$ cat src/rtl/tc_psum_sched.sv
// tc_psum_sched
// Sequencing controller for the tensor-core partial-sum line buffer.
// A fill phase forwards scattered element writes from the PE tiles into the
// buffer as one-cycle strobes. After the beat marked wr_last, a short settle
// guard runs, then the buffer is drained row by row to a downstream consumer.
//
// Handshakes: every valid/ready pair transfers exactly on a cycle where both
// are high at the rising clock edge. A producer holds valid and its payload
// stable until that cycle. Ready never depends combinationally on the
// matching valid.
//
// Ports:
//   clk, rst          clock; synchronous active-high reset
//   wr_valid/wr_ready upstream element stream (wr_row, wr_col, wr_data, wr_last)
//   buf_row, buf_col  buffer address (write address, or read row in REQ/WAIT)
//   buf_in            buffer write data
//   buf_input_en      buffer write strobe, one cycle per forwarded element
//   buf_out_en        buffer row-read request, one cycle per row
//   buf_out_valid     buffer row-read response, qualifies buf_out
//   rd_valid/rd_ready downstream row stream (rd_data, rd_row, rd_last)
//   done              one-cycle pulse after the final row handshake
//   err_oob           sticky: an out-of-range write was dropped
//   dbg_state         current FSM state encoding
module tc_psum_sched #(
  parameter int M       = 16,
  parameter int N       = 16,
  parameter int DW_DATA = 8,
  parameter int DW_POS  = 4,
  parameter int SETTLE  = 2
) (
  input  logic                 clk,
  input  logic                 rst,
  input  logic                 wr_valid,
  output logic                 wr_ready,
  input  logic [DW_POS-1:0]    wr_row,
  input  logic [DW_POS-1:0]    wr_col,
  input  logic [DW_DATA-1:0]   wr_data,
  input  logic                 wr_last,
  output logic [DW_POS-1:0]    buf_row,
  output logic [DW_POS-1:0]    buf_col,
  output logic [DW_DATA-1:0]   buf_in,
  output logic                 buf_input_en,
  output logic                 buf_out_en,
  input  logic                 buf_out_valid,
  input  logic [N*DW_DATA-1:0] buf_out,
  output logic                 rd_valid,
  input  logic                 rd_ready,
  output logic [N*DW_DATA-1:0] rd_data,
  output logic [DW_POS-1:0]    rd_row,
  output logic                 rd_last,
  output logic                 done,
  output logic                 err_oob,
  output logic [2:0]           dbg_state
);

  typedef enum logic [2:0] {
    S_IDLE    = 3'd0,
    S_FILL    = 3'd1,
    S_SETTLE  = 3'd2,
    S_REQ     = 3'd3,
    S_WAIT    = 3'd4,
    S_PRESENT = 3'd5
  } state_t;

  // One extra bit so that M or N equal to 2^DW_POS still compare correctly.
  localparam logic [DW_POS:0]   M_LIM       = (DW_POS + 1)'(M);
  localparam logic [DW_POS:0]   N_LIM       = (DW_POS + 1)'(N);
  localparam logic [DW_POS-1:0] ROW_LAST    = DW_POS'(M - 1);
  localparam logic [3:0]        SETTLE_LAST = 4'((SETTLE > 0) ? SETTLE - 1 : 0);

  state_t              state;
  state_t              state_next;
  logic [3:0]          settle_cnt;
  logic [DW_POS-1:0]   row_cnt;
  logic [DW_POS-1:0]   wr_row_q;
  logic                accept;
  logic                in_range;

  assign accept   = wr_valid && wr_ready;
  assign in_range = ({1'b0, wr_row} < M_LIM) && ({1'b0, wr_col} < N_LIM);

  // The address bus is shared: the drain phase owns it in REQ/WAIT,
  // otherwise it shows the last forwarded write address.
  assign buf_row   = (state == S_REQ || state == S_WAIT) ? row_cnt : wr_row_q;
  assign rd_row    = row_cnt;
  assign dbg_state = state;

  always_comb begin
    state_next = state;
    wr_ready   = 1'b0;
    buf_out_en = 1'b0;
    rd_valid   = 1'b0;
    rd_last    = 1'b0;
    case (state)
      S_IDLE, S_FILL: begin
        wr_ready = !rst;
        if (wr_valid && !rst) begin
          // A dropped out-of-range beat still ends the tile if it carries wr_last.
          if (wr_last) state_next = (SETTLE == 0) ? S_REQ : S_SETTLE;
          else         state_next = S_FILL;
        end
      end
      S_SETTLE: begin
        if (settle_cnt == SETTLE_LAST) state_next = S_REQ;
      end
      S_REQ: begin
        buf_out_en = 1'b1;
        state_next = S_WAIT;
      end
      S_WAIT: begin
        if (buf_out_valid) state_next = S_PRESENT;
      end
      S_PRESENT: begin
        rd_valid = 1'b1;
        rd_last  = (row_cnt == ROW_LAST);
        if (rd_ready) state_next = rd_last ? S_IDLE : S_REQ;
      end
      default: state_next = S_IDLE;
    endcase
  end

  always_ff @(posedge clk) begin
    if (rst) begin
      state        <= S_IDLE;
      settle_cnt   <= 4'd0;
      row_cnt      <= '0;
      wr_row_q     <= '0;
      buf_col      <= '0;
      buf_in       <= '0;
      buf_input_en <= 1'b0;
      rd_data      <= '0;
      done         <= 1'b0;
      err_oob      <= 1'b0;
    end else begin
      state        <= state_next;
      buf_input_en <= accept && in_range;
      done         <= (state == S_PRESENT) && rd_ready && rd_last;

      if (accept && in_range) begin
        wr_row_q <= wr_row;
        buf_col  <= wr_col;
        buf_in   <= wr_data;
      end
      if (accept && !in_range) err_oob <= 1'b1;

      if (state == S_SETTLE) settle_cnt <= settle_cnt + 4'd1;
      else                   settle_cnt <= 4'd0;

      // Responses outside WAIT are stray and must not disturb rd_data.
      if (state == S_WAIT && buf_out_valid) rd_data <= buf_out;

      if (state == S_PRESENT && rd_ready) begin
        if (rd_last) row_cnt <= '0;
        else         row_cnt <= row_cnt + 1'b1;
      end
    end
  end

endmodule
$ cat config.mk
export PLATFORM = asap7
export DESIGN_NAME = tc_psum_sched
export DESIGN_NICKNAME = d
export VERILOG_FILES = /design/src/rtl/tc_psum_sched.sv
export SDC_FILE = /design/constraint.sdc
export NUM_CORES = 1
export LEC_CHECK = 0
export BUFFER_PORTS_ARGS = -buffer_cell BUFx2_ASAP7_75t_R
export CAP_MARGIN = 20
export CORE_AREA = 1 1 22.7 12.1
export CORNER = BC
export DETAILED_ROUTE_END_ITERATION = 12
export DIE_AREA = 0 0 23.7 13.1
export PLACE_DENSITY = 0.68
export SYNTH_ARGS = -nofsm -noshare
export SYNTH_HDL_FRONTEND = slang
export SYNTH_SLANG_ARGS = --single-unit
$ cat constraint.sdc
# times in ps, capacitances in fF
create_clock -name clk -period 475 [get_ports clk]
set_clock_uncertainty 20 [all_clocks]
set_input_delay 118.75 -clock clk [delete_from_list [all_inputs] [get_ports clk]]
set_output_delay 118.75 -clock clk [all_outputs]
set_load 3 [all_outputs]
==> metrics, run 1 <==
WHS 22.6 ps; DR vias 7130; GPL Wtd Cong 0.577; Avg Cell Area, Syn 0.130 um2; CP Class reg2out; Tmin final 373 ps; CP max stage delay 62 ps; routed len/inst 2.00 um; CTS root buffer BUFx8; status finished, final reports clean; vias per std cell 6.57; top cells by area, synth DFFHQNx1, OA211x2, NAND2x1; synthesized instance count 712; RSZ-0062 raised after global routing false; Cells on Worst Hold Path 1; most frequent cells in the layout BUFx2, INVx1, DFFHQNx1; PwrDens 12000 nW/um2; Initial DRC Count 186; die area 310 um2; GRT Total Usage 0.0837; CORE AREA 234 um2; Pre-antenna DRT Iters 4; CP max-delay cell DFFHQNx1; H-tree Lvls 4; FILL cells 1187; max-cap violations 0; pin count of the biggest net entering global routing 62; worst-skew pair later-pin latency 59 ps; sequential share of the synthesized area 0.493; setup TNS 0 ps; DR WL M3 951 um; min-delay worst type reg2reg; initial core utilization 0.397; CP Data Required Time 336 ps; critical-path maximum fanout 11; Final WS setup 102 ps; cts repair resizes 0; Post-Route WL 2.18 mm; post-synth net total 862; Leakage 79.0 nW; grt total ovfl 0; worst vdd ir 0.00784 V; setup bufs post-CTS 0; CTS Hold Bufs 0; M4 WL 214 um; clock buffer depth 2; CTS sink count 157; wire length on M2 726 um; Final Core Density 0.518; Port Buffers 306; worst slack, placed 142 ps; share of post-route cells with drive strength above 1 0.491; diodes inserted 0; Detailed Place HPWL 1.66 mm; share of the synthesized area in the top cell type 0.493; crit path launch type register; Worst-path clk slew 10 ps; Seq cells post-synth 157; vias in the first global route 6986; Synth Cell Area 92.9 um2; worst rel slew slack 0.562; cell row count 40; Die Wd 23.7 um; fin. max-slew vios 0; prevailing post-synth register cell DFFHQNx1; Yosys cell types 26; final antenna-violating net count 0; Final Cycle Share 0.784; Final setup viols 0; Pwr Total 1.46 mW; crit path cell chain INVx1 > OR3x1 > NAND2x1 > OAI21x1 > BUFx2; WP data arrival 234 ps; fmax 2680 MHz; area delta synth->final 30.4%; endpoints failing hold 0; CTS tree built; die span in y 13.1 um; Worst R2R Path Depth 5; Synth Warn # 1; fin nets 1143; crit end category output port; # DRC 0; Async S/R FF share, synth 0; post-synth top area cell DFFHQNx1; worst slew pin tran 140 ps; CTS buffer count 17; Ports 308; first-pass GRT wire length 3.31 mm; most common cell after layout, fill and taps aside BUFx2
==> layer usage <==
layer / global-route usage / share of wire / vias up
M7: 0 / 0 / -
M6: 0 / 0 / 4
M5: 0.0606 / 0.13 / 6
M4: 0.0420 / 0.098 / 279
M3: 0.155 / 0.44 / 477
M2: 0.160 / 0.33 / 3525
M1: - / - / 2839
==> power breakdown <==
group          leakage (nW)  switching [mW]  internal (mW)
Sequential             25.8          0.0277          0.559
Clock                  7.30           0.213          0.434
Combinational          45.9           0.114          0.107
==> flip-flops by register name (all words and copies together) (netlist names) <==
signal / flops
rd_data: 128
buf_in: 8
buf_col: 4
rd_row: 4
settle_cnt: 4
wr_row_q: 4
dbg_state: 3
buf_input_en: 1
done: 1
==> cells in the mapped netlist (2+ instances only) <==
library cell / n
OAI21x1: 9
AO21x1: 17
AND2x2: 6
AOI21x1: 4
OA211x2: 129
BUFx2: 21
AND4x1: 2
NOR2x1: 3
BUFx6f: 13
DFFHQNx1: 157
OR3x1: 5
AND3x1: 20
NAND2x1: 130
AOI221x1: 2
XNOR2x2: 3
INVx1: 158
OR4x1: 2
OA21x2: 6
BUFx3: 18
==> stage by stage <==
| stage | area (um2) | std cells |
|---|---|---|
| after detailed placement | 114 | 1054 |
| after global routing | 121 | 1086 |
| after global placement | 114 | 1054 |
| after floorplan | 92.9 | 712 |
| after CTS | 121 | 1086 |
| final | 121 | 1086 |
==> worst max-delay path: cells and delay by family, from the launching register on <==
kind	cells	cell delay [ps]
buffers and inverters	2	43
AOI/OAI and AO/OA	1	10
DFF	1	62
and+or+nand+nor	2	57
==> cell families (layout without fill, tap and decap cells) <==
logic type,count (synthesis),count (layout),synth area share
AND/OR/NAND/NOR,171,171,0.163
buffers and inverters,210,504,0.128
flip-flops,157,157,0.493
other,1,1,0.000471
XOR/XNOR,4,4,0.00691
AO/OA/AOI/OAI,169,169,0.209
==> final timing paths <==
kind / from / endpoint / slack, ps
worst max-delay path: dbg_state[1]$_SDFFE_PP0P_ / buf_row[2] / 102
worst min-delay path: rd_row[3]$_SDFFE_PP0P_ / rd_row[3]$_SDFFE_PP0P_ / 23
worst min register to register: rd_row[3]$_SDFFE_PP0P_ / rd_row[3]$_SDFFE_PP0P_ / 23
worst max register to register: dbg_state[1]$_SDFFE_PP0P_ / rd_data[18]$_SDFFE_PP0P_ / 188
==> area by class of cell <==
type / count / area [um2] / share of cell area
Sequential cell: 157 / 45.8 / 0.378
Multi-Input combinational cell: 344 / 35.2 / 0.290
Timing Repair Buffer: 314 / 23.3 / 0.192
Clock buffer: 31 / 7.48 / 0.0618
Inverter: 158 / 6.93 / 0.0572
Tap cell: 80 / 2.33 / 0.0193
Clock inverter: 1 / 0.0729 / 0.000602
Tie cell: 1 / 0.0437 / 0.000361
(Power assumes the default switching activity.)
==> run 2: changes to the inputs <==
==> config.mk (replaced) <==
export PLATFORM = asap7
export DESIGN_NAME = tc_psum_sched
export DESIGN_NICKNAME = d
export VERILOG_FILES = /design/src/rtl/tc_psum_sched.sv
export SDC_FILE = /design/constraint.sdc
export NUM_CORES = 1
export LEC_CHECK = 0
export ABC_AREA = 1
export BUFFER_PORTS_ARGS = -buffer_cell BUFx2_ASAP7_75t_R
export CAP_MARGIN = 20
export CORE_AREA = 1 1 23.5 12.5
export CORNER = BC
export DETAILED_ROUTE_END_ITERATION = 12
export DIE_AREA = 0 0 24.5 13.5
export PLACE_DENSITY = 0.7
export SYNTH_ARGS = -nofsm -noshare
export SYNTH_HDL_FRONTEND = slang
export SYNTH_SLANG_ARGS = --single-unit
==> constraint.sdc (replaced) <==
# times in ps, capacitances in fF
create_clock -name clk -period 341 [get_ports clk]
set_clock_uncertainty 20 [all_clocks]
set_input_delay 85.25 -clock clk [delete_from_list [all_inputs] [get_ports clk]]
set_output_delay 85.25 -clock clk [all_outputs]
set_load 3 [all_outputs]
==> metrics, run 2 <==
Combinational Power Share 0.329; most frequent cells in the layout BUFx2, INVx1, DFFHQNx1; largest reg by FF count rd_data; Clock power frac 0.298; DR vias 7028; Die Wd 24.5 um; wire length on M2 873 um; prevailing post-synth register cell DFFHQNx1; most frequent cell on the critical path NAND2x1; setup TNS 0 ps; RSZ-0062 raised after global routing false; Tmin final 329 ps; sequential share of power 0.373; WP data arrival 224 ps; GPL Wtd Cong 0.569; area delta synth->final 27.1%; Cells on Worst Hold Path 1; CP max stage delay 61 ps; Net Sw Frac 0.339; Ports 308; Power Internal 1.97 mW; worst r2r src dbg_state[2]$_SDFFE_PP0P_; Initial DRC Count 158; PwrDens 23400 nW/um2; CTS tree built; GRT Total Usage 0.0805; fin nets 1164; hold_sp rd_data[26]$_SDFFE_PP0P_; worst slew pin tran 302 ps; CTS root buffer BUFx8; most common cell after layout, fill and taps aside BUFx2; H-tree Lvls 4; critical-path maximum fanout 9; max-cap violations 0; crit path launch type register; post-synth top area cell DFFHQNx1; Final WS setup 11.6 ps; Pre-antenna DRT Iters 2; pin count of the biggest net entering global routing 120; worst rel slew slack 0.0561; post-synth net total 877; setup bufs post-CTS 0; worst vdd ir 0.00661 V; CP max-delay cell DFFHQNx1; crit path cell chain NAND2x1 > NOR2x1 > NOR2x2 > NAND2x1 > OA21x2 > BUFx2; CP Class reg2out; Leakage 73.0 nW; grt total ovfl 0; Async S/R FF share, synth 0; non-filler instance count after layout 1110; Synth top cells by count DFFHQNx1, INVx1, AOI21x1, OAI21x1, OA21x2; cell row count 42; CP Data Required Time 236 ps; status finished, final reports clean; synthesized instance count 727; fin. max-slew vios 0; vias per std cell 6.33; first-pass GRT wire length 3.36 mm; routed len/inst 1.96 um; Seq cells post-synth 157; most common cell in the netlist DFFHQNx1; clock buffer depth 2; min-delay worst type reg2reg; share of the synthesized area in the top cell type 0.457; Final Cycle Share 0.966; sequential share of the synthesized area 0.457; worst-skew pair later-pin latency 60 ps; Synth Cell Area 100 um2; top cells by area, synth DFFHQNx1, AOI21x1, OAI21x1; Crit path depth 6; worst slack, placed 60.7 ps; initial core utilization 0.393; Worst R2R Path Depth 6; biggest registers after layout rd_data: 128 flops, buf_in: 8 flops; Detailed Place HPWL 1.71 mm; fmax 3040 MHz; Placed Instances 1079; vias in the first global route 6803; Yosys cell types 27; crit end category output port; Psw 1.01 mW; Crit path max-delay family simple AND/OR/NAND/NOR gates; max reg flops 128; share of post-route cells with drive strength above 1 0.386; RR Endpoint rd_data[11]$_SDFFE_PP0P_; Post-Route WL 2.18 mm; Final setup viols 0; Avg Cell Area, Syn 0.138 um2; worst path buffer plus inverter count 1; # DRC 0; CTS sink count 157; CORE AREA 255 um2; diodes inserted 0; M4 WL 326 um; die area 331 um2; final antenna-violating net count 0; CTS buffer count 17; Synth Warn # 1; Hold Crit Endpoint rd_data[26]$_SDFFE_PP0P_; endpoints failing hold 0; register-to-register path setup slack 84 ps; Worst-path clk slew 10 ps; Port Buffers 306; die span in y 13.5 um; DR WL M3 804 um
run 2: cell count changes after synthesis, sizes merged, moves of 15 or more:
cell / delta
AOI21: +134
OA211: -129
OAI21: +125
NAND2: -107
OA21: +24
AO21: -15
run 2: cells by family after synthesis:
kind of cell / synth area share
flops: 0.457
simple gates: 0.0531
buf+inv: 0.139
other cells: 0.000437
compound gates: 0.351
run 2: worst reg2reg max path, delay by kind of cell, from the launching register on:
kind / cells / stage delay (ps)
compound gates: 2 / 42
flops: 1 / 64
buf+inv: 2 / 60
simple gates: 2 / 60
run 2: final cells by class:
| type | count | area (um2) |
|---|---|---|
| Fill cell | 1204 | 127 |
| Sequential cell | 157 | 45.8 |
| Multi-Input combinational cell | 358 | 40.4 |
| Timing Repair Buffer | 319 | 24.1 |
| Inverter | 160 | 7.14 |
| Clock buffer | 26 | 6.85 |
| Tap cell | 84 | 2.45 |
| Clock inverter | 5 | 0.510 |
| Tie cell | 1 | 0.0437 |
run 2: routing by layer:
metal  share of wire  track usage  vias to the layer above
M6                 0            0                        0
M1                 -            -                     2869
M3              0.37        0.119                      458
M7                 0            0                        -
M2              0.40        0.186                     3476
M4              0.15       0.0584                      225
M5             0.080       0.0411                        0
run 2: power by group through the flow:
stage               clock network [mW]  logic (mW)  registers [mW]
CTS                              0.901       0.973            1.11
detailed placement                   0       0.970            1.14
global route                     0.924        1.02            1.12
floorplan                            0       0.778            1.11
global placement                     0       0.967            1.13
finish                           0.888       0.982            1.11
run 2: how the worst max path moves through the flow:
stage	from	endpoint	slack (ps)
finish	dbg_state[2]$_SDFFE_PP0P_	buf_row[2]	12
global placement	rst	buf_in[1]$_SDFFE_PP0P_	63
floorplan	dbg_state[1]$_SDFFE_PP0P_	buf_row[0]	86
CTS	dbg_state[1]$_SDFFE_PP0P_	buf_row[0]	7
detailed placement	rst	buf_in[6]$_SDFFE_PP0P_	61
global route	dbg_state[2]$_SDFFE_PP0P_	buf_row[3]	1
run 2: through the flow:
step / power [mW] / utilization / area, um2 / hold WS (ps)
after CTS: 2.99 / 0.500 / 127 / 15.4
after global placement: 2.10 / 0.471 / 120 / 15.8
final: 2.98 / 0.500 / 127 / 16.2
after detailed placement: 2.11 / 0.471 / 120 / 16.2
after global routing: 3.07 / 0.500 / 127 / 14.8
after floorplan: 1.89 / - / 100 / 15.1
run 2: timing repair:
action | in CTS | in global routing
hold buffers | 0 | 0
endpoints found under the setup margin | 0 | 3
resized for setup | 0 | 1
==> run 3: changes to the inputs <==
--- a/config.mk
+++ b/config.mk
@@ -10,9 +10,11 @@
 export CAP_MARGIN = 20
 export CORE_AREA = 1 1 23.5 12.5
 export CORNER = BC
+export CTS_CLUSTER_DIAMETER = 10
 export DETAILED_ROUTE_END_ITERATION = 12
 export DIE_AREA = 0 0 24.5 13.5
 export PLACE_DENSITY = 0.7
+export RECOVER_POWER = 50
 export SYNTH_ARGS = -nofsm -noshare
 export SYNTH_HDL_FRONTEND = slang
 export SYNTH_SLANG_ARGS = --single-unit
==> metrics, run 3 (synthesized netlist as in run 2, its figures left out) <==
endpoints failing hold 0; M4 WL 323 um; status finished, final reports clean; CTS buffer count 17; WHS 16.2 ps; max reg flops 128; CTS sink count 157; die span in y 13.5 um; Final Cycle Share 0.959; most common cell after layout, fill and taps aside BUFx2; Sequential Area 45.8 um2; # DRC 0; grt total ovfl 0; clock buffer depth 2; Final WS setup 13.8 ps; CP Data Required Time 236 ps; RSZ-0062 raised after global routing false; critical-path maximum fanout 9; worst slack, placed 60.7 ps; register-to-register path setup slack 48 ps; crit end category output port; die area 331 um2; routed len/inst 1.96 um; placed cell area 120 um2; fin. max-slew vios 0; top layer in use M5; CTS root buffer BUFx8; share of post-route cells with drive strength above 1 0.383; H-tree Lvls 4; Post-Route WL 2.18 mm; pin count of the biggest net entering global routing 120; wire length on M2 875 um; max-cap violations 0; Pre-antenna DRT Iters 2; Worst-path clk slew 11 ps; biggest registers after layout rd_data: 128 flops, buf_in: 8 flops; WP data arrival 222 ps; Detailed Place HPWL 1.71 mm; non-filler instance count after layout 1110; DR vias 7007; largest reg by FF count rd_data; Die Wd 24.5 um; Tmin final 327 ps; fin nets 1164; min-delay worst type reg2reg; CORE AREA 255 um2; GPL Wtd Cong 0.569; Finished Cell Area 127 um2; FILL cells 1205; area delta synth->final 26.9%; vias per std cell 6.31; Multi-input gate area 40.3 um2; Leakage 72.8 nW; diodes inserted 0; crit path launch type register; CTS tree built; worst vdd ir 0.00660 V; Port Buffers 306; most frequent cells in the layout BUFx2, INVx1, DFFHQNx1; CTS Hold Bufs 0; final antenna-violating net count 0; vias in the first global route 6803; worst rel slew slack 0.137; Final setup viols 0; cell row count 42; setup TNS 0 ps; GRT Total Usage 0.0805; CP Class reg2out; Placed Instances 1079; worst-skew pair later-pin latency 60 ps; Ports 308; worst slew pin tran 276 ps; Initial DRC Count 161; PwrDens 23400 nW/um2; initial core utilization 0.393; DR WL M3 804 um; first-pass GRT wire length 3.36 mm; fmax 3060 MHz
[run 3: changes by cell type in the layout (fill, tap and decap cells not counted)]
cell / change
NAND2x1: +2
NOR2x1: +1
NOR2x2: -1
NAND2x2: -2
[run 3: final cells by class]
type / count / share of cell area
Sequential cell: 157 / 0.360
Multi-Input combinational cell: 358 / 0.317
Timing Repair Buffer: 319 / 0.189
Inverter: 160 / 0.0562
Clock buffer: 26 / 0.0539
Tap cell: 84 / 0.0193
Clock inverter: 5 / 0.00401
Tie cell: 1 / 0.000344
[run 3: metal layers]
metal,global-route usage,vias up
M7,0,-
M6,0,0
M5,0.0411,0
M4,0.0584,225
M3,0.119,455
M2,0.186,3458
M1,-,2869
[run 3: timing repair]
item,in CTS,in global routing
setup buffers,0,0
gates resized for setup,0,1
endpoints found under the setup margin,0,3
[run 3: worst paths after layout]
kind / startpoint / end / depth (start not counted)
worst min register to register: rd_data[26]$_SDFFE_PP0P_ / rd_data[26]$_SDFFE_PP0P_ / 1
worst max-delay path: dbg_state[1]$_SDFFE_PP0P_ / buf_row[2] / 7
worst max register to register: dbg_state[0]$_SDFFE_PP0P_ / rd_data[11]$_SDFFE_PP0P_ / 5
worst min-delay path: rd_data[26]$_SDFFE_PP0P_ / rd_data[26]$_SDFFE_PP0P_ / 1
[run 3: per-stage QoR]
stage | util | power (mW)
4_1_cts | 0.500 | 2.99
3_5_place_dp | 0.471 | 2.11
2_1_floorplan | - | 1.89
6_report | 0.499 | 2.98
5_1_grt | 0.499 | 3.07
3_3_place_gp | 0.471 | 2.10
[run 3: critical path, cell delays in order, from the launching register on]
cell,delay (ps)
DFFHQNx2,53
INVx3,13
NAND2x1,8
NOR2x1,15
NOR2x2,23
NAND2x1,13
OA21x2,17
BUFx2,17
[run 3: where the power goes]
group	switching, mW	internal, mW	leakage (nW)	total (mW)
Combinational	0.572	0.405	39.8	0.977
Sequential	0.125	0.987	25.8	1.11
Clock	0.311	0.578	7.18	0.889
Total	1.01	1.97	72.8	2.98
